<file path="config.mk">
export PLATFORM = ihp-sg13g2
export DESIGN_NAME = ahfp_addsub_pipe
export DESIGN_NICKNAME = d
export VERILOG_FILES = /design/src/rtl/ahfp_addsub_pipe_pkg.sv /design/src/rtl/ahfp_lzc.sv /design/src/rtl/ahfp_addsub_pipe.sv
export SDC_FILE = /design/constraint.sdc
export NUM_CORES = 1
export LEC_CHECK = 0
export ABC_AREA = 1
export BUFFER_PORTS_ARGS = -buffer_cell sg13g2_buf_2
export CORE_ASPECT_RATIO = 1.25
export CORE_UTILIZATION = 60
export CTS_BUF_LIST = sg13g2_buf_4
export DETAILED_ROUTE_END_ITERATION = 12
export HOLD_SLACK_MARGIN = 0.12
export PLACE_DENSITY = 0.89
export SLEW_MARGIN = 20
export SYNTH_ARGS = -nofsm -noshare
export SYNTH_HDL_FRONTEND = slang
export SYNTH_SLANG_ARGS = --single-unit
export TNS_END_PERCENT = 20
</file>
<file path="constraint.sdc">
create_clock -name clk -period 7.5 [get_ports clk]
set_clock_uncertainty 0.1 [all_clocks]
set_input_delay 2.25 -clock clk [delete_from_list [all_inputs] [get_ports clk]]
set_output_delay 2.25 -clock clk [all_outputs]
set_load 0.03 [all_outputs]
</file>
<file path="src/rtl/ahfp_addsub_pipe_pkg.sv">
// Shared definitions for the ahfp_* arithmetic blocks: operand classes and
// a helper that classifies a field-decoded operand.
package ahfp_addsub_pipe_pkg;

  typedef enum logic [1:0] {
    CLS_NORM = 2'd0,
    CLS_ZERO = 2'd1,
    CLS_INF  = 2'd2,
    CLS_NAN  = 2'd3
  } op_class_t;

  // Denormals (exp==0) are treated as zero throughout the ahfp family.
  function automatic op_class_t classify(input logic exp_zero,
                                         input logic exp_ones,
                                         input logic frac_zero);
    if (exp_zero) return CLS_ZERO;
    if (exp_ones) return frac_zero ? CLS_INF : CLS_NAN;
    return CLS_NORM;
  endfunction

endpackage

</file>
<file path="src/rtl/ahfp_lzc.sv">
// Combinational leading-zero counter; an all-zero input reports WIDTH.
module ahfp_lzc #(
  parameter int WIDTH = 27,
  parameter int CW    = $clog2(WIDTH + 1)
) (
  input  logic [WIDTH-1:0] value,
  output logic [CW-1:0]    count
);

  // Scanning upward lets the highest set bit win the final assignment.
  always_comb begin
    count = CW'(WIDTH);
    for (int i = 0; i < WIDTH; i++) begin
      if (value[i]) count = CW'(WIDTH - 1 - i);
    end
  end

endmodule

</file>
<file path="src/rtl/ahfp_addsub_pipe.sv">
// Pipelined floating-point adder/subtractor with a multi-cycle
// custom-instruction handshake: operand capture, align, add, normalise/round.
module ahfp_addsub_pipe
  import ahfp_addsub_pipe_pkg::*;
#(
  parameter int EXP_W = 8,
  parameter int MAN_W = 23
) (
  input  logic                   clk,
  input  logic                   reset,
  input  logic                   clk_en,
  input  logic                   start,
  input  logic                   n,
  input  logic [EXP_W+MAN_W:0]   dataa,
  input  logic [EXP_W+MAN_W:0]   datab,
  output logic [EXP_W+MAN_W:0]   result,
  output logic                   done
);

  localparam int W   = 1 + EXP_W + MAN_W;
  localparam int MW  = MAN_W + 4;
  localparam int SW  = MAN_W + 5;
  localparam int EW  = EXP_W + 2;
  localparam int LZW = $clog2(MW + 1);
  localparam logic [EXP_W-1:0]        SHIFT_MAX = EXP_W'(MAN_W + 3);
  localparam logic signed [EW-1:0]    EXP_MAX_S = EW'((1 << EXP_W) - 1);
  localparam logic [W-1:0] QNAN = {1'b0, {EXP_W{1'b1}}, 1'b1, {(MAN_W-1){1'b0}}};

  logic [W-1:0] a_q, b_q;
  logic         n_q;
  logic [2:0]   vld;

  always_ff @(posedge clk or posedge reset) begin
    if (reset) begin
      a_q <= '0;
      b_q <= '0;
      n_q <= 1'b0;
      vld <= '0;
    end else if (clk_en) begin
      vld <= {vld[1:0], start};
      if (start) begin
        a_q <= dataa;
        b_q <= datab;
        n_q <= n;
      end
    end
  end

  logic             sa, sb;
  logic [EXP_W-1:0] ea, eb;
  logic [MAN_W-1:0] fa, fb;
  op_class_t        ca, cb;

  assign sa = a_q[W-1];
  assign sb = b_q[W-1] ^ n_q;
  assign ea = a_q[W-2:MAN_W];
  assign eb = b_q[W-2:MAN_W];
  assign fa = a_q[MAN_W-1:0];
  assign fb = b_q[MAN_W-1:0];
  assign ca = classify(ea == '0, ea == '1, fa == '0);
  assign cb = classify(eb == '0, eb == '1, fb == '0);

  logic             sign_big, sign_small, spec;
  logic [EXP_W-1:0] e_big, e_small, d;
  logic [MW-1:0]    m_big, m_small, m_shift, m_aligned;
  logic [W-1:0]     spec_val;
  logic             a_big, lost;

  // Flushed zeros carry no hidden bit so they align and add as true zeros.
  always_comb begin
    a_big = ((ca == CLS_ZERO) ? '0 : a_q[W-2:0]) >= ((cb == CLS_ZERO) ? '0 : b_q[W-2:0]);
    if (a_big) begin
      sign_big   = sa;
      sign_small = sb;
      e_big      = ea;
      e_small    = eb;
      m_big      = (ca == CLS_ZERO) ? '0 : {1'b1, fa, 3'b000};
      m_small    = (cb == CLS_ZERO) ? '0 : {1'b1, fb, 3'b000};
    end else begin
      sign_big   = sb;
      sign_small = sa;
      e_big      = eb;
      e_small    = ea;
      m_big      = (cb == CLS_ZERO) ? '0 : {1'b1, fb, 3'b000};
      m_small    = (ca == CLS_ZERO) ? '0 : {1'b1, fa, 3'b000};
    end
    d       = e_big - e_small;
    m_shift = m_small >> d;
    lost    = |(m_small & ~({MW{1'b1}} << d));
    if (d >= SHIFT_MAX) m_aligned = {{(MW-1){1'b0}}, |m_small};
    else                m_aligned = {m_shift[MW-1:1], m_shift[0] | lost};

    spec     = 1'b0;
    spec_val = '0;
    if (ca == CLS_NAN || cb == CLS_NAN || (ca == CLS_INF && cb == CLS_INF && sa != sb)) begin
      spec     = 1'b1;
      spec_val = QNAN;
    end else if (ca == CLS_INF) begin
      spec     = 1'b1;
      spec_val = {sa, {EXP_W{1'b1}}, {MAN_W{1'b0}}};
    end else if (cb == CLS_INF) begin
      spec     = 1'b1;
      spec_val = {sb, {EXP_W{1'b1}}, {MAN_W{1'b0}}};
    end
  end

  logic             s1_sign_big, s1_sign_small, s1_spec;
  logic [EXP_W-1:0] s1_exp;
  logic [MW-1:0]    s1_mbig, s1_msmall;
  logic [W-1:0]     s1_spec_val;

  always_ff @(posedge clk or posedge reset) begin
    if (reset) begin
      s1_sign_big   <= 1'b0;
      s1_sign_small <= 1'b0;
      s1_exp        <= '0;
      s1_mbig       <= '0;
      s1_msmall     <= '0;
      s1_spec       <= 1'b0;
      s1_spec_val   <= '0;
    end else if (clk_en) begin
      s1_sign_big   <= sign_big;
      s1_sign_small <= sign_small;
      s1_exp        <= e_big;
      s1_mbig       <= m_big;
      s1_msmall     <= m_aligned;
      s1_spec       <= spec;
      s1_spec_val   <= spec_val;
    end
  end

  logic             s2_sign, s2_eff_sub, s2_spec;
  logic [EXP_W-1:0] s2_exp;
  logic [SW-1:0]    s2_sum;
  logic [W-1:0]     s2_spec_val;

  // Operands are magnitude-ordered, so the difference never goes negative.
  always_ff @(posedge clk or posedge reset) begin
    if (reset) begin
      s2_sign     <= 1'b0;
      s2_eff_sub  <= 1'b0;
      s2_exp      <= '0;
      s2_sum      <= '0;
      s2_spec     <= 1'b0;
      s2_spec_val <= '0;
    end else if (clk_en) begin
      s2_sign     <= s1_sign_big;
      s2_eff_sub  <= s1_sign_big ^ s1_sign_small;
      s2_exp      <= s1_exp;
      s2_sum      <= (s1_sign_big ^ s1_sign_small) ? ({1'b0, s1_mbig} - {1'b0, s1_msmall})
                                                   : ({1'b0, s1_mbig} + {1'b0, s1_msmall});
      s2_spec     <= s1_spec;
      s2_spec_val <= s1_spec_val;
    end
  end

  logic [LZW-1:0]         lz;
  logic [MW-1:0]          norm;
  logic signed [EW-1:0]   exp_n, exp_r;
  logic                   round_up;
  logic [MAN_W+1:0]       rounded;
  logic [MAN_W-1:0]       frac;
  logic [W-1:0]           res;

  ahfp_lzc #(.WIDTH(MW), .CW(LZW)) u_lzc (
    .value (s2_sum[MW-1:0]),
    .count (lz)
  );

  always_comb begin
    if (s2_sum[SW-1]) begin
      norm  = {s2_sum[SW-1:2], s2_sum[1] | s2_sum[0]};
      exp_n = $signed({2'b00, s2_exp}) + EW'(1);
    end else begin
      norm  = s2_sum[MW-1:0] << lz;
      exp_n = $signed({2'b00, s2_exp}) - $signed({{(EW-LZW){1'b0}}, lz});
    end
    round_up = norm[2] & (norm[1] | norm[0] | norm[3]);
    rounded  = {1'b0, norm[MW-1:3]} + {{(MAN_W+1){1'b0}}, round_up};
    if (rounded[MAN_W+1]) begin
      exp_r = exp_n + EW'(1);
      frac  = rounded[MAN_W:1];
    end else begin
      exp_r = exp_n;
      frac  = rounded[MAN_W-1:0];
    end

    if (s2_spec)                res = s2_spec_val;
    else if (s2_sum == '0)      res = {s2_eff_sub ? 1'b0 : s2_sign, {(W-1){1'b0}}};
    else if (exp_r <= EW'(0))   res = {s2_sign, {(W-1){1'b0}}};
    else if (exp_r >= EXP_MAX_S) res = {s2_sign, {EXP_W{1'b1}}, {MAN_W{1'b0}}};
    else                        res = {s2_sign, exp_r[EXP_W-1:0], frac};
  end

  always_ff @(posedge clk or posedge reset) begin
    if (reset) begin
      result <= '0;
      done   <= 1'b0;
    end else if (clk_en) begin
      done <= vld[2];
      if (vld[2]) result <= res;
    end
  end

endmodule

</file>
<file path="ihp-sg13g2_excerpts/config.mk">
# Some lines of ihp-sg13g2/config.mk
# A value set with ?= is a default, which the design's own settings replace.
export DONT_USE_CELLS += \
sg13g2_lgcp_1 \
sg13g2_sighold \
sg13g2_slgcp_1 \
sg13g2_dfrbp_2
export IO_PLACER_V ?= Metal2
export IO_PLACER_H ?= Metal3
export MIN_ROUTING_LAYER    ?= Metal2
export MAX_ROUTING_LAYER    ?= Metal5
</file>
<file path="ihp-sg13g2_excerpts/tech.lef">
# Some lines of ihp-sg13g2/lef/sg13g2_tech.lef
LAYER Metal1
  TYPE ROUTING ;
  DIRECTION HORIZONTAL ;
  PITCH 0.42 ;
  WIDTH 0.16 ;
END Metal1
LAYER Metal2
  TYPE ROUTING ;
  DIRECTION VERTICAL ;
  PITCH 0.48 ;
  WIDTH 0.20 ;
END Metal2
LAYER Metal3
  TYPE ROUTING ;
  DIRECTION HORIZONTAL ;
  PITCH 0.42 ;
  WIDTH 0.20 ;
END Metal3
LAYER Metal4
  TYPE ROUTING ;
  DIRECTION VERTICAL ;
  PITCH 0.48 ;
  WIDTH 0.20 ;
END Metal4
LAYER Metal5
  TYPE ROUTING ;
  DIRECTION HORIZONTAL ;
  PITCH 0.42 ;
  WIDTH 0.20 ;
END Metal5
# Some lines of ihp-sg13g2/lef/sg13g2_stdcell.lef
SITE CoreSite
  CLASS CORE ;
  SIZE 0.48 BY 3.78 ;
END CoreSite
</file>
<file path="ihp-sg13g2_excerpts/setRC.tcl">
# Some lines of ihp-sg13g2/setRC.tcl
# Resistance in kohm and capacitance in pF, per um of wire. Final timing uses extracted values instead.
set_layer_rc -layer Metal2 -resistance 2.53519E-03 -capacitance 1.69121E-04
set_layer_rc -layer Metal3 -resistance 1.54329E-03 -capacitance 1.82832E-04
set_layer_rc -layer Metal4 -resistance 6.31424E-04 -capacitance 1.66454E-04
set_layer_rc -layer Metal5 -resistance 6.84051E-04 -capacitance 8.57431E-05
set_wire_rc -signal -resistance 2.07259E-03 -capacitance 1.73072E-04
set_wire_rc -clock -resistance 2.48603E-03 -capacitance 1.44812E-04
</file>
<file path="ihp-sg13g2_excerpts/cells.lib">
/* Excerpt of the cell library that the flow read, with its values unchanged. Cells: for some kinds
   of gate, the type with the most instances after synthesis of run 1. It also covers part of the
   worst setup path after synthesis of run 1. Delay tables are given for some arcs of that path, cut
   to the rows and columns near its slews and loads. Other cells, attributes and tables are omitted.
   */
/* ihp-sg13g2/lib/sg13g2_stdcell_typ_1p20V_25C.lib */
library (sg13g2_stdcell_typ_1p20V_25C) {
  delay_model : table_lookup;
  capacitive_load_unit (1,pf);
  leakage_power_unit : "1pW";
  time_unit : "1ns";
  voltage_unit : "1V";
  nom_temperature : 25;
  nom_voltage : 1.2;
  operating_conditions (sg13g2_stdcell_typ_1p20V_25C) {
    process : 1;
    temperature : 25;
    voltage : 1.2;
  }
  lu_table_template (TIMING_DELAY_7x7ds1) {
    variable_1 : input_net_transition;
    variable_2 : total_output_net_capacitance;
  }
  cell (sg13g2_a21oi_1) {
    area : 9.072;
    cell_leakage_power : 114.477;
    pin (Y) {
      direction : "output";
      function : "!((A1*A2)+B1)";
    }
    pin (A1) {
      direction : "input";
      capacitance : 0.00301392;
      rise_capacitance : 0.00298592;
      fall_capacitance : 0.00304192;
    }
    pin (A2) {
      direction : "input";
      capacitance : 0.00304949;
      rise_capacitance : 0.00309582;
      fall_capacitance : 0.00300316;
    }
    pin (B1) {
      direction : "input";
      capacitance : 0.00287829;
      rise_capacitance : 0.0029488;
      fall_capacitance : 0.00280779;
    }
  }
  cell (sg13g2_buf_8) {
    area : 23.5872;
    pin (X) {
      direction : "output";
      function : "A";
      timing () {
        related_pin : "A";
        timing_sense : positive_unate;
        timing_type : combinational;
        cell_fall (TIMING_DELAY_7x7ds1) {
          index_1 ("0.0186, 0.0966");
          index_2 ("0.001, 0.1872, 0.312");
          values ( \
            "0.0630408, 0.128584, 0.164302", \
            "0.100198, 0.166951, 0.202729" \
          );
        }
      }
    }
    pin (A) {
      direction : "input";
      capacitance : 0.00856578;
      rise_capacitance : 0.00870885;
      fall_capacitance : 0.00842272;
    }
  }
  cell (sg13g2_dfrbpq_1) {
    area : 48.9888;
    pin (Q) {
      direction : "output";
      function : "IQ";
      timing () {
        related_pin : "CLK";
        timing_sense : non_unate;
        timing_type : rising_edge;
        cell_fall (TIMING_DELAY_7x7ds1) {
          index_1 ("0.0186, 0.0966, 0.174");
          index_2 ("0.001, 0.0234");
          values ( \
            "0.154285, 0.209118", \
            "0.191894, 0.246853", \
            "0.217177, 0.272107" \
          );
        }
      }
    }
    pin (CLK) {
      direction : "input";
      capacitance : 0.00276968;
      rise_capacitance : 0.00296935;
      fall_capacitance : 0.00253673;
    }
    pin (D) {
      direction : "input";
      capacitance : 0.00141962;
      rise_capacitance : 0.00140953;
      fall_capacitance : 0.00142972;
    }
    pin (RESET_B) {
      direction : "input";
      capacitance : 0.00508666;
      rise_capacitance : 0.00509659;
      fall_capacitance : 0.00507838;
    }
    ff (IQ,IQN) {
      clear : "RESET_B'";
      clocked_on : "CLK";
      next_state : "D";
    }
  }
  cell (sg13g2_inv_1) {
    area : 5.4432;
    cell_leakage_power : 63.0032;
    pin (Y) {
      direction : "output";
      function : "!(A)";
    }
    pin (A) {
      direction : "input";
      capacitance : 0.00286745;
      rise_capacitance : 0.0029192;
      fall_capacitance : 0.00281571;
    }
  }
  cell (sg13g2_inv_8) {
    area : 18.144;
    pin (Y) {
      direction : "output";
      function : "!(A)";
      timing () {
        related_pin : "A";
        timing_sense : negative_unate;
        timing_type : combinational;
        cell_rise (TIMING_DELAY_7x7ds1) {
          index_1 ("0.0186, 0.0966");
          index_2 ("0.001, 0.1872");
          values ( \
            "0.0163317, 0.0846279", \
            "0.0300496, 0.127015" \
          );
        }
      }
    }
    pin (A) {
      direction : "input";
      capacitance : 0.0224507;
      rise_capacitance : 0.0228521;
      fall_capacitance : 0.0220493;
    }
  }
  cell (sg13g2_nand2_1) {
    area : 7.2576;
    cell_leakage_power : 81.2456;
    pin (Y) {
      direction : "output";
      function : "!(A*B)";
    }
    pin (A) {
      direction : "input";
      capacitance : 0.00288593;
      rise_capacitance : 0.00292764;
      fall_capacitance : 0.00284422;
    }
    pin (B) {
      direction : "input";
      capacitance : 0.00297812;
      rise_capacitance : 0.00309603;
      fall_capacitance : 0.0028602;
    }
  }
  cell (sg13g2_nand4_1) {
    area : 10.8864;
    pin (Y) {
      direction : "output";
      function : "!(A*B*C*D)";
      timing () {
        related_pin : "A";
        timing_sense : negative_unate;
        timing_type : combinational;
        cell_fall (TIMING_DELAY_7x7ds1) {
          index_1 ("0.0966, 0.174");
          index_2 ("0.001, 0.0234");
          values ( \
            "0.0832838, 0.269501", \
            "0.101703, 0.302745" \
          );
        }
      }
    }
    pin (A) {
      direction : "input";
      capacitance : 0.00287103;
      rise_capacitance : 0.00290247;
      fall_capacitance : 0.00283958;
    }
    pin (B) {
      direction : "input";
      capacitance : 0.00301034;
      rise_capacitance : 0.00310698;
      fall_capacitance : 0.00291369;
    }
    pin (C) {
      direction : "input";
      capacitance : 0.00302907;
      rise_capacitance : 0.00313842;
      fall_capacitance : 0.00291972;
    }
    pin (D) {
      direction : "input";
      capacitance : 0.00299934;
      rise_capacitance : 0.00312127;
      fall_capacitance : 0.00287742;
    }
  }
  cell (sg13g2_nor2_1) {
    area : 7.2576;
    cell_leakage_power : 82.9235;
    pin (Y) {
      direction : "output";
      function : "!(A+B)";
    }
    pin (A) {
      direction : "input";
      capacitance : 0.00304068;
      rise_capacitance : 0.00301218;
      fall_capacitance : 0.00306918;
    }
    pin (B) {
      direction : "input";
      capacitance : 0.00291906;
      rise_capacitance : 0.00299277;
      fall_capacitance : 0.00284534;
    }
  }
  cell (sg13g2_nor3_2) {
    area : 16.3296;
    pin (Y) {
      direction : "output";
      function : "!(A+B+C)";
      timing () {
        related_pin : "A";
        timing_sense : negative_unate;
        timing_type : combinational;
        cell_rise (TIMING_DELAY_7x7ds1) {
          index_1 ("0.0186, 0.0966");
          index_2 ("0.001, 0.0468, 0.078");
          values ( \
            "0.0698204, 0.274513, 0.411829", \
            "0.0948904, 0.301871, 0.439684" \
          );
        }
      }
    }
    pin (A) {
      direction : "input";
      capacitance : 0.00575969;
      rise_capacitance : 0.00569391;
      fall_capacitance : 0.00582547;
    }
    pin (B) {
      direction : "input";
      capacitance : 0.0057518;
      rise_capacitance : 0.00575015;
      fall_capacitance : 0.00575344;
    }
    pin (C) {
      direction : "input";
      capacitance : 0.00557185;
      rise_capacitance : 0.00574315;
      fall_capacitance : 0.00540054;
    }
  }
  cell (sg13g2_o21ai_1) {
    area : 9.072;
    cell_leakage_power : 126.64;
    pin (Y) {
      direction : "output";
      function : "!((A1+A2)*B1)";
    }
    pin (A1) {
      direction : "input";
      capacitance : 0.00337155;
      rise_capacitance : 0.00346418;
      fall_capacitance : 0.00327892;
    }
    pin (A2) {
      direction : "input";
      capacitance : 0.0033406;
      rise_capacitance : 0.00352754;
      fall_capacitance : 0.00315366;
    }
    pin (B1) {
      direction : "input";
      capacitance : 0.00320963;
      rise_capacitance : 0.00329962;
      fall_capacitance : 0.00311964;
    }
  }
}
</file>
# == The excerpt's cells in the synthesized netlist of run 1 ==
# synth_cell_usage
cell_type,n,total_area_um2
nand2_1,349,2532.9
nor2_1,308,2235.3
inv_1,286,1556.8
o21ai_1,249,2258.9
a21oi_1,246,2231.7
dfrbpq_1,206,10091.7
nand4_1,28,304.8
buf_8,9,212.3
nor3_2,8,130.6
inv_8,1,18.1
other types (23),618,6503.3
all cells,2308,28076.5

# == Slew, load and delay along the worst setup path after synthesis of run 1 ==
# No wires, ideal clock.
# synth_path_start
path_kind,register -> register
launch_clk_at_ns,0.0000
# synth_path_arcs
cell_type,arc,edges,input_transition_ns,output_load_pF,cell_delay_ns,t_out_ns
dfrbpq_1,CLK to Q,rise to fall,0.0000,0.0084,0.1635,0.1635
buf_8,A to X,fall to fall,0.0358,0.0335,0.0827,0.2462
inv_8,A to Y,fall to rise,0.0286,0.0088,0.0211,0.2673
nand2_2,A to Y,rise to fall,0.0143,0.0055,0.0364,0.3037
nand2_2,A to Y,fall to rise,0.0288,0.0057,0.0300,0.3336
nand2_2,A to Y,rise to fall,0.0259,0.0055,0.0398,0.3734
nand2_2,A to Y,fall to rise,0.0305,0.0057,0.0304,0.4039
nand2_2,A to Y,rise to fall,0.0265,0.0055,0.0400,0.4438
nand2_2,A to Y,fall to rise,0.0306,0.0057,0.0304,0.4743
nand2_2,A to Y,rise to fall,0.0254,0.0055,0.0397,0.5139
nand2_2,A to Y,fall to rise,0.0314,0.0057,0.0307,0.5446
nand2_2,A to Y,rise to fall,0.0297,0.0055,0.0409,0.5855
[34 not listed],--,--,--,--,--,--
nor3_2,C to Y,fall to rise,0.0338,0.0141,0.1103,3.0601
nand4_1,A to Y,rise to fall,0.1249,0.0082,0.1520,3.2121
nor3_2,C to Y,fall to rise,0.1388,0.0109,0.1255,3.3375
nand3_1,A to Y,rise to fall,0.1200,0.0051,0.1025,3.4401
nand2b_1,A_N to Y,fall to fall,0.0827,0.0085,0.1213,3.5614
nand2_2,B to Y,fall to rise,0.0694,0.0061,0.0490,3.6104
nand2b_1,B to Y,rise to fall,0.0355,0.0036,0.0540,3.6643
buf_4,A to X,fall to fall,0.0372,0.0302,0.0917,3.7560
nor3_2,A to Y,fall to rise,0.0381,0.0204,0.1628,3.9188
buf_8,A to X,rise to rise,0.1633,0.0568,0.1376,4.0563
nand2_2,A to Y,rise to fall,0.0471,0.0055,0.0460,4.1024
nand2_2,A to Y,fall to rise,0.0366,0.0014,0.0254,4.1277
# synth_capture
t_arrival_ns,4.1277
t_required_ns,7.2827
path_slack_ns,3.1549

==> results of run 1 <==
[cells in the mapped netlist]
cell type    n
a21o_1      15
a21oi_1    246
a221oi_1     9
a22oi_1     35
and2_1      12
and3_1       2
buf_1      109
buf_2       19
buf_4       23
buf_8        9
dfrbpq_1   206
inv_1      286
inv_2       14
inv_4        3
inv_8        1
mux2_1      18
nand2_1    349
nand2_2     59
nand2b_1    41
nand3_1     80
nand3b_1     6
nand4_1     28
nor2_1     308
nor2_2       2
nor2b_1     28
nor2b_2      1
nor3_1      33
nor3_2       8
nor4_1      18
o21ai_1    249
or2_1        2
xnor2_1     68
xor2_1      21
[through the flow]
stage               area (µm²)  hold WS, ps  power, µW
floorplan                28080        167.7       3851
global placement         28730        175.7       4228
detailed placement       28730        183.5       4307
CTS                      29590        197.0       4827
global route             29590        208.3       5191
finish                   29590        194.7       4858
[layout make-up]
cell class              count  area (µm²)  area share
flip-flops and latches    206       10090      0.3411
clock buffers              49       711.2     0.02404
clock inverters            22       152.4    0.005151
inverters                 304        1709     0.05776
repair buffers            272        2157     0.07291
multi-input cells        1638       14770      0.4991
[cell families (layout without fill, tap and decap cells)]
group / count (synthesis) / after routing / share of synthesized area
buffers and inverters: 464 / 647 / 0.1146
AO/OA/AOI/OAI: 554 / 554 / 0.1849
flip-flops: 206 / 206 / 0.3594
multiplexers: 18 / 18 / 0.01163
AND/OR/NAND/NOR: 977 / 977 / 0.2834
XOR/XNOR: 89 / 89 / 0.04601
[state kept, by name, summed over array words and instances (netlist names)]
signal,count
a_q,32
b_q,32
done,1
n_q,1
result,32
s1_exp,8
s1_mbig,24
s1_msmall,27
s1_sign_big,1
s1_sign_small,1
s1_spec_val,3
s2_eff_sub,1
s2_exp,8
s2_sign,1
s2_spec_val,3
s2_sum,28
vld,3
[worst min-delay path, stage by stage (launching register included)]
cell and delay, ps:
dfrbpq_1 180, nand2_1 40, o21ai_1 40
[final timing paths]
kind,from,end,cells past startpoint
max,s2_sum[1]$_DFFE_PP0P_,result[2]$_DFFE_PP0P_,56
min,result[21]$_DFFE_PP0P_,result[21]$_DFFE_PP0P_,2
max reg2reg,s2_sum[1]$_DFFE_PP0P_,result[2]$_DFFE_PP0P_,56
min reg2reg,result[21]$_DFFE_PP0P_,result[21]$_DFFE_PP0P_,2
max in group asynchronous,reset,s2_sum[7]$_DFFE_PP0P_,7
min in group asynchronous,reset,s1_spec_val[31]$_DFFE_PP0P_,2
[metal layers]
layer / share of wire / vias to the layer above / routed length (µm) / track usage
Metal1: - / 7947 / - / -
Metal2: 0.50 / 6869 / 27730 / 0.3074
Metal3: 0.38 / 845 / 21180 / 0.1563
Metal4: 0.12 / 9 / 6593 / 0.01443
Metal5: 0.0012 / - / 64 / 0
[power by group]
| part | switching, µW | internal (µW) |
|---|---|---|
| clock network | 269 | 254 |
| registers | 139 | 1840 |
| logic | 1530 | 829 |
==> summary.txt, run 1 <==
Synth
  • Post-synthesis register bit count: 206
  • Synth top area share: 0.3594
  • Yosys warns: 1
  • Leading area contributor after synthesis: dfrbpq_1
  • Mapped Area: 28,080 µm²
  • Count of cell types in the netlist: 33
  • Top cells by area, synth: dfrbpq_1 36%, nand2_1 9.0%, o21ai_1 8.0%
  • Avg Cell Area, Syn: 12.17 µm²
  • Sequential area share after synthesis: 0.3594
  • Syn Nets: roughly 2,400
  • Post-synthesis cell count: 2,308

Place
  • Final Wtd Congestion: ~0.53
  • Placed insts: between 2,000 and 2,500
  • Port-buffer cells: 101
  • Place WS: ~1500 ps
  • Placed wire-length estimate: about 46 mm

Die
  • Initial Util: 0.6110
  • CORE AREA: 45,950 µm²
  • Tap cell count: 0
  • Die footprint: ~63,000 µm²
  • Num rows: 63
  • DIE WIDTH: 228.5 µm
  • Die Height: 276.9 µm
  • IO Pins: 102

Route
  • DRT Pass-1 Iters: 5
  • Post-detailed-route wirelength per cell: about 22 µm
  • Final ANT Viol Nets: 0
  • Initial drt markers: 1,273
  • Via count: 15,670
  • Post-route DRC violation count: 0
  • DR vias/cell: 6.291
  • Final wirelength: approximately 56 mm

Clock network
  • H-Tree Depth: 3
  • CTS Hold Bufs: 0
  • Clock Root Buffer: buf_4
  • Setup Buffers After CTS: 0
  • Post_cts resized: 0
  • Max clock buf depth: 3
  • Clock Sinks: roughly 210
  • Worst-path clk slew: roughly 50 ps
  • TritonCTS clock tree: done
  • Clock latency on the worst-skew pair: 380 ps
  • CTS Buf Count: between 40 and 50

Timing
  • Worst setup margin: 1363 ps
  • Final Hold Viols: 0
  • Worst slew pin tran: 425.7 ps
  • Final Setup Violations: 0
  • Period utilization: 0.8182
  • Crit path time final: 6137 ps
  • Total negative slack: 0 ps
  • Worst slew margin: 0.8302
  • RSZ-0062 raised after global routing: no
  • Max-fanout violation count: 0
  • Fmax: 0.1630 GHz
  • Final max-slew violation count: 0

Pwr
  • Max VDD drop: between 0.003 and 0.004 V
  • Pleak: between 1 and 1.5 µW
  • Power Density: 164.2 nW/µm²

Critical path
  • Worst path max stage delay: 360 ps
  • Slowest cell on the critical path: nand4_1
  • Top delay family on crit path: simple AND/OR/NAND/NOR gates
  • Setup Crit Path Kind: flop to flop
  • Crit end category: flop
  • R2R setup slack: 1360 ps
  • Data required, critical path: 7650 ps
  • Worst Setup Start Kind: flop
  • Max Fanout on Critical Path: 8
  • Most used cell, CP: nand2_2
  • Crit path buf inv count: 8
  • Worst EP arrival: roughly 6300 ps

Cells and area
  • Final nets: about 2,500
  • Ant. Diodes: 0
  • Share of cells above drive strength 1: 0.09956
  • Final Non-Filler Cells: 2,491
  • Fin util: 0.6439
  • Most frequent cells in the layout: 349 x nand2_1, 308 x nor2_1, 298 x inv_1
  • Fillers: 2,443
  • Commonest non-fill, non-tap cell in the layout: nand2_1
  • Syn-to-layout area delta: 5.383%

Global routing
  • Global route overflow: 0
  • Gr usage total: 0.1156
  • Largest net degree at the start of global routing: 9
  • Initial antenna violation count: 0
  • First-pass GRT wire length: between 80 and 90 mm
  • Vias in the first global route: 14,590

Worst hold path
  • Tightest Hold Check Type: flop to flop

Flow run
  • Max-Cap Viols: 0

Outcome
  • Status: finished, final reports clean
Note: power is estimated with default switching activity, not from simulation.
==> inputs of run 2 (changes only) <==
--- a/config.mk
+++ b/config.mk
@@ -8,7 +8,7 @@
 export ABC_AREA = 1
 export BUFFER_PORTS_ARGS = -buffer_cell sg13g2_buf_2
 export CORE_ASPECT_RATIO = 1.25
-export CORE_UTILIZATION = 60
+export CORE_UTILIZATION = 57
 export CTS_BUF_LIST = sg13g2_buf_4
 export DETAILED_ROUTE_END_ITERATION = 12
 export HOLD_SLACK_MARGIN = 0.12
==> constraint.sdc (replaced) <==
create_clock -name clk -period 5.4 [get_ports clk]
set_clock_uncertainty 0.1 [all_clocks]
set_input_delay 1.62 -clock clk [delete_from_list [all_inputs] [get_ports clk]]
set_output_delay 1.62 -clock clk [all_outputs]
set_load 0.03 [all_outputs]
==> summary.txt, run 2 (synthesis results as in run 1) <==
Die
  • DIE WIDTH: 233.5 µm (was 228.5 µm)
  • CORE AREA: 48,710 µm² (was 45,950 µm²)
  • Num rows: 65 (was 63)
  • Die footprint: 66,120 µm² (was 63,260 µm²)
  • IO Pins: 102 (unchanged)
  • Die Height: 283.1 µm (was 276.9 µm)
  • Initial Util: 0.5765 (was 0.6110)
  • Tap cell count: 0 (unchanged)

Timing
  • Final Setup Violations: 0 (unchanged)
  • Max-fanout violation count: 0 (unchanged)
  • Worst slew margin: 0.8310 (was 0.8302)
  • Crit path time final: 5051 ps (was 6137 ps)
  • Fmax: 0.1980 GHz (was 0.1630 GHz)
  • Final max-slew violation count: 0 (unchanged)
  • RSZ-0062 raised after global routing: yes (was no)
  • Worst slew pin tran: 423.8 ps (was 425.7 ps)
  • Period utilization: 0.9354 (was 0.8182)
  • Final Hold Viols: 0 (unchanged)

Critical path
  • Worst EP arrival: 5220 ps (was 6290 ps)
  • Data required, critical path: 5570 ps (was 7650 ps)
  • Critical Path Source: s2_sum[1]$_DFFE_PP0P_ (unchanged)
  • Reg2reg start: s2_sum[1]$_DFFE_PP0P_ (unchanged)
  • Worst path max stage delay: 240 ps (was 360 ps)
  • Max Fanout on Critical Path: 8 (unchanged)
  • R2r endpoint: result[20]$_DFFE_PP0P_ (was result[2]$_DFFE_PP0P_)
  • Slowest cell on the critical path: dfrbpq_2 (was nand4_1)
  • Crit end category: flop (unchanged)
  • Worst Reg2Reg Path Length in Cells: 58 (was 56)
  • Most used cell, CP: nand2_2 (unchanged)
  • Setup crit end: result[20]$_DFFE_PP0P_ (was result[2]$_DFFE_PP0P_)
  • Setup Crit Path Kind: flop to flop (unchanged)
  • Crit path buf inv count: 6 (was 8)
  • Worst Setup Start Kind: flop (unchanged)
  • WP depth: 58 (was 56)
  • R2R setup slack: 350 ps (was 1360 ps)
  • Top delay family on crit path: simple AND/OR/NAND/NOR gates (unchanged)

Global routing
  • Global route overflow: 0 (unchanged)
  • Largest net degree at the start of global routing: 9 (unchanged)
  • Gr usage total: 0.1075 (was 0.1156)
  • First-pass GRT wire length: 87.88 mm (was 89.43 mm)
  • Vias in the first global route: 14,460 (was 14,590)
  • Initial antenna violation count: 0 (unchanged)

Cells and area
  • Final nets: 2,565 (was 2,533)
  • Syn-to-layout area delta: 6.507% (was 5.383%)
  • Ant. Diodes: 0 (unchanged)
  • Largest registers: a_q x32, b_q x32, result x32 (unchanged)
  • Post-route cell area: 29,900 µm² (was 29,590 µm²)
  • Fillers: 2,612 (was 2,443)
  • Commonest non-fill, non-tap cell in the layout: nand2_1 (unchanged)
  • Most frequent cells in the layout: 349 x nand2_1, 308 x nor2_1, 295 x inv_1 (was 349 x nand2_1, 308 x nor2_1, 298 x inv_1)
  • Share of cells above drive strength 1: 0.1038 (was 0.09956)
  • Final Non-Filler Cells: 2,523 (was 2,491)

Clock network
  • Clock Sinks: 206 (unchanged)
  • H-Tree Depth: 3 (unchanged)
  • Max clock buf depth: 3 (unchanged)
  • TritonCTS clock tree: done (unchanged)
  • CTS Buf Count: 42 (unchanged)
  • Clock Root Buffer: buf_4 (unchanged)
  • Clock latency on the worst-skew pair: 380 ps (about the same)
  • Worst-path clk slew: 50 ps (about the same)
  • CTS Hold Bufs: 0 (unchanged)

Route
  • Metal3 wire len: 21.53 mm (was 21.18 mm)
  • DRT Pass-1 Iters: 5 (unchanged)
  • Wire length on Metal4: 6.402 mm (was 6.593 mm)
  • Final wirelength: 55.22 mm (was 55.57 mm)
  • DRT Metal2 WL: 27.26 mm (was 27.73 mm)
  • Post-route DRC violation count: 0 (unchanged)
  • Post-detailed-route wirelength per cell: 21.89 µm (was 22.31 µm)
  • Initial drt markers: 1,502 (was 1,273)
  • DR vias/cell: 6.310 (was 6.291)
  • Final ANT Viol Nets: 0 (unchanged)
  • Uppermost layer routed: Metal5 (unchanged)
  • Via count: 15,920 (was 15,670)

Pwr
  • Max VDD drop: 0.01134 V (was 0.003398 V)
  • Power Density: 226.8 nW/µm² (was 164.2 nW/µm²)
  • Pleak: 1.325 µW (was 1.161 µW)

Place
  • Final Wtd Congestion: 0.5407 (was 0.5334)
  • Port-buffer cells: 101 (unchanged)
  • Post-Place Cell Area: 28,850 µm² (was 28,730 µm²)
  • Placed wire-length estimate: 45.68 mm (was 45.95 mm)
  • Placed insts: 2,433 (was 2,420)

Flow run
  • Max-Cap Viols: 0 (unchanged)

Outcome
  • Status: finished, final reports clean (unchanged)

Worst hold path
  • Hold Path Cell Cnt: 2 (unchanged)
  • Tightest Hold Check Type: flop to flop (unchanged)
-- run 2: cell count changes in the layout (fill, tap and decap cells not counted), sizes merged --
cell and delta:
buf +32
-- run 2: how the worst min path moves through the flow --
stage | start | slack (ps) | to
floorplan | vld[0]$_DFFE_PP0P_ | 170 | vld[1]$_DFFE_PP0P_
global placement | vld[0]$_DFFE_PP0P_ | 180 | vld[1]$_DFFE_PP0P_
detailed placement | result[14]$_DFFE_PP0P_ | 180 | result[14]$_DFFE_PP0P_
CTS | s1_spec_val[30]$_DFFE_PP0P_ | 200 | s2_spec_val[30]$_DFFE_PP0P_
global route | result[19]$_DFFE_PP0P_ | 210 | result[19]$_DFFE_PP0P_
finish | vld[0]$_DFFE_PP0P_ | 200 | vld[0]$_DFFE_PP0P_
-- run 2: where the power goes --
group / switching, µW / internal, µW
Combinational: 2120 / 1180
Clock: 379 / 355
Sequential: 194 / 2550
Total: 2700 / 4080
-- run 2: per-stage QoR --
stage / hold slack (ps) / power, µW / setup WS (ps) / TNS (ps) / util
after CTS: 195.6 / 6715 / 107.4 / 0 / 0.6102
after floorplan: 167.7 / 5333 / 1055 / 0 / -
after detailed placement: 182.7 / 5978 / 124.3 / 0 / 0.5923
after global routing: 206.2 / 7226 / -78.67 / -1231 / 0.6140
after global placement: 176.5 / 5871 / 363.2 / 0 / 0.5923
final: 196.2 / 6781 / 348.8 / 0 / 0.6140
-- run 2: worst register-to-register path: cells and delay by family (launching register included) --
kind,cells,stage delay [ps]
buf+inv,6,590
flops,1,240
simple gates,52,3980
-- run 2: final cells by class --
type,instances,area (µm²),share of cell area
flip-flops and latches,206,10090,0.3375
clock inverters,22,163.3,0.005461
inverters,304,1711,0.05721
clock buffers,49,711.2,0.02378
repair buffers,304,2451,0.08197
multi-input cells,1638,14770,0.4941
-- run 2: layer usage --
metal   global-route usage  vias up
Metal1                   -     7992
Metal2              0.2867     6990
Metal3              0.1471      923
Metal5                   0        -
Metal4             0.01154       15
-- run 2: what timing repair did --
| action | 4_1_cts | 5_1_grt |
|---|---|---|
| gates resized for setup | 0 | 6 |
| setup buffers | 0 | 19 |
| endpoints found under the setup margin | 0 | 32 |
==> inputs of run 3 (changes only) <==
--- a/config.mk
+++ b/config.mk
@@ -8,11 +8,11 @@
 export ABC_AREA = 1
 export BUFFER_PORTS_ARGS = -buffer_cell sg13g2_buf_2
 export CORE_ASPECT_RATIO = 1.25
-export CORE_UTILIZATION = 57
+export CORE_UTILIZATION = 40
 export CTS_BUF_LIST = sg13g2_buf_4
 export DETAILED_ROUTE_END_ITERATION = 12
 export HOLD_SLACK_MARGIN = 0.12
-export PLACE_DENSITY = 0.89
+export PLACE_DENSITY = 0.68
 export SLEW_MARGIN = 20
 export SYNTH_ARGS = -nofsm -noshare
 export SYNTH_HDL_FRONTEND = slang
==> summary.txt, run 3 (synthesis results as in run 1) <==
Critical path
  • Crit end category: flop (unchanged)
  • Data required, critical path: 5560 ps (was 5570 ps)
  • Crit path buf inv count: 10 (was 6)
  • Max Fanout on Critical Path: 8 (unchanged)
  • Worst path max stage delay: 230 ps (was 240 ps)
  • Setup Crit Path Kind: flop to flop (unchanged)
  • Top delay family on crit path: simple AND/OR/NAND/NOR gates (unchanged)
  • Worst EP arrival: 5150 ps (was 5220 ps)
  • Slowest cell on the critical path: dfrbpq_2 (unchanged)
  • Most used cell, CP: nand2_2 (unchanged)
  • Worst Setup Start Kind: flop (unchanged)

Route
  • Post-route DRC violation count: 0 (unchanged)
  • Post-detailed-route wirelength per cell: 22.55 µm (was 21.89 µm)
  • Final wirelength: 56.95 mm (was 55.22 mm)
  • Final ANT Viol Nets: 0 (unchanged)
  • DRT Pass-1 Iters: 5 (unchanged)
  • Initial drt markers: 1,187 (was 1,502)
  • DR vias/cell: 6.102 (was 6.310)
  • Via count: 15,410 (was 15,920)

Cells and area
  • Final nets: 2,567 (was 2,565)
  • Fillers: 4,456 (was 2,612)
  • Commonest non-fill, non-tap cell in the layout: nand2_1 (unchanged)
  • Largest registers: a_q x32, b_q x32, result x32 (unchanged)
  • Fin util: 0.4346 (was 0.6140)
  • Share of cells above drive strength 1: 0.1061 (was 0.1038)
  • Most frequent cells in the layout: 347 x nand2_1, 306 x nor2_1, 297 x inv_1 (was 349 x nand2_1, 308 x nor2_1, 295 x inv_1)
  • Flip-flop and latch area: 10,090 µm² (unchanged)
  • Ant. Diodes: 0 (unchanged)
  • Post-route cell area: 29,930 µm² (was 29,900 µm²)
  • Multi-input combinational cell area: 14,790 µm² (was 14,770 µm²)
  • Syn-to-layout area delta: 6.598% (was 6.507%)

Clock network
  • Max clock buf depth: 3 (unchanged)
  • Clock Root Buffer: buf_4 (unchanged)
  • CTS Buf Count: 45 (was 42)
  • Clock Sinks: 206 (unchanged)
  • H-Tree Depth: 3 (unchanged)
  • Worst-path clk slew: 40 ps (was 50 ps)
  • TritonCTS clock tree: done (unchanged)
  • Clock latency on the worst-skew pair: 390 ps (was 380 ps)

Die
  • Num rows: 77 (was 65)
  • CORE AREA: 68,880 µm² (was 48,710 µm²)
  • Die Height: 331.2 µm (was 283.1 µm)
  • Initial Util: 0.4077 (was 0.5765)
  • DIE WIDTH: 272.0 µm (was 233.5 µm)
  • Die footprint: 90,080 µm² (was 66,120 µm²)
  • Tap cell count: 0 (unchanged)
  • IO Pins: 102 (unchanged)

Pwr
  • Sw Pwr: 2688 µW (was 2697 µW)
  • Power share of the clock group: 0.110 (was 0.108)
  • Pleak: 2.527 µW (was 1.325 µW)
  • Sequential Power Share: 0.405 (about the same)
  • Int Power: 4086 µW (was 4083 µW)
  • Comb power frac: 0.484 (was 0.487)
  • Sw Share: 0.3966 (was 0.3977)
  • Power Density: 226.4 nW/µm² (was 226.8 nW/µm²)
  • Max VDD drop: 0.003925 V (was 0.01134 V)

Timing
  • Fmax: 0.2005 GHz (was 0.1980 GHz)
  • Final max-slew violation count: 0 (unchanged)
  • Final Setup Violations: 0 (unchanged)
  • Crit path time final: 4988 ps (was 5051 ps)
  • Period utilization: 0.9237 (was 0.9354)
  • Worst slew margin: 0.7957 (was 0.8310)
  • Max-fanout violation count: 0 (unchanged)
  • Worst slew pin tran: 512.2 ps (was 423.8 ps)
  • Final Hold Viols: 0 (unchanged)
  • Total negative slack: 0 ps (unchanged)

Global routing
  • Vias in the first global route: 14,820 (was 14,460)
  • Global route overflow: 0 (unchanged)
  • First-pass GRT wire length: 90.97 mm (was 87.88 mm)
  • Largest net degree at the start of global routing: 9 (unchanged)
  • Initial antenna violation count: 0 (unchanged)
  • Gr usage total: 0.08173 (was 0.1075)

Worst hold path
  • Tightest Hold Check Type: flop to flop (unchanged)

Place
  • Post-Place Cell Area: 28,880 µm² (was 28,850 µm²)
  • Placed wire-length estimate: 47.28 mm (was 45.68 mm)
  • Port-buffer cells: 101 (unchanged)
  • Final Wtd Congestion: 0.5263 (was 0.5407)

Outcome
  • Status: finished, final reports clean (unchanged)

Flow run
  • Max-Cap Viols: 0 (unchanged)
==> run 3: final cells by class <==
| cell class | instances | area share |
|---|---|---|
| Sequential cell | 206 | 0.3372 |
| Timing Repair Buffer | 303 | 0.08166 |
| Inverter | 304 | 0.05723 |
| Clock buffer | 49 | 0.02376 |
| Clock inverter | 25 | 0.006001 |
| Multi-Input combinational cell | 1638 | 0.4941 |
==> run 3: final timing paths <==
kind / slack, ps / to / cells after the start / start
setup / recovery: 410 / result[14]$_DFFE_PP0P_ / 57 / s2_sum[1]$_DFFE_PP0P_
hold / removal: 190 / result[10]$_DFFE_PP0P_ / 2 / result[10]$_DFFE_PP0P_
setup reg to reg: 410 / result[14]$_DFFE_PP0P_ / 57 / s2_sum[1]$_DFFE_PP0P_
hold reg to reg: 190 / result[10]$_DFFE_PP0P_ / 2 / result[10]$_DFFE_PP0P_
max in group asynchronous: 2650 / s1_mbig[11]$_DFFE_PP0P_ / 7 / reset
min in group asynchronous: 1530 / s1_msmall[26]$_DFFE_PP0P_ / 3 / reset
==> run 3: routing by layer <==
metal | vias up | wire (µm) | global-route usage
Metal4 | 4 | 4042 | 0.001020
Metal3 | 602 | 24230 | 0.1266
Metal2 | 6792 | 28640 | 0.2058
Metal5 | - | 36 | 0
Metal1 | 8009 | - | -
==> run 3: power groups by stage <==
stage / Clock [µW] / Combinational (µW) / Sequential, µW
after detailed placement: 0 / 3230 / 2770
after CTS: 757 / 3240 / 2750
after global routing: 833 / 3670 / 2780
after floorplan: 0 / 2560 / 2770
after global placement: 0 / 3190 / 2760
final: 747 / 3280 / 2750
==> run 3: worst min-delay path, stage by stage, from the launching register on <==
cell and delay [ps]:
dfrbpq_1 180, nand2_1 40, nand2_1 40
==> run 3: what timing repair did <==
action | CTS | global route
setup endpoints to repair | 0 | 32
setup buffers | 0 | 13
hold endpoints to repair | 0 | 0
hold buffers | 0 | 0
resized for setup | 0 | 9
==> run 3: stage by stage <==
| step | std cells | hold slack (ps) | power [µW] | setup WS, ps |
|---|---|---|---|---|
| after floorplan | 2308 | 167.7 | 5333 | 1055 |
| after global placement | 2438 | 176.0 | 5954 | 274.3 |
| after detailed placement | 2438 | 182.4 | 6004 | 127.5 |
| after CTS | 2512 | 195.8 | 6749 | 109.5 |
| after global routing | 2525 | 209.7 | 7284 | -11.46 |
| final | 2525 | 194.0 | 6777 | 412.0 |
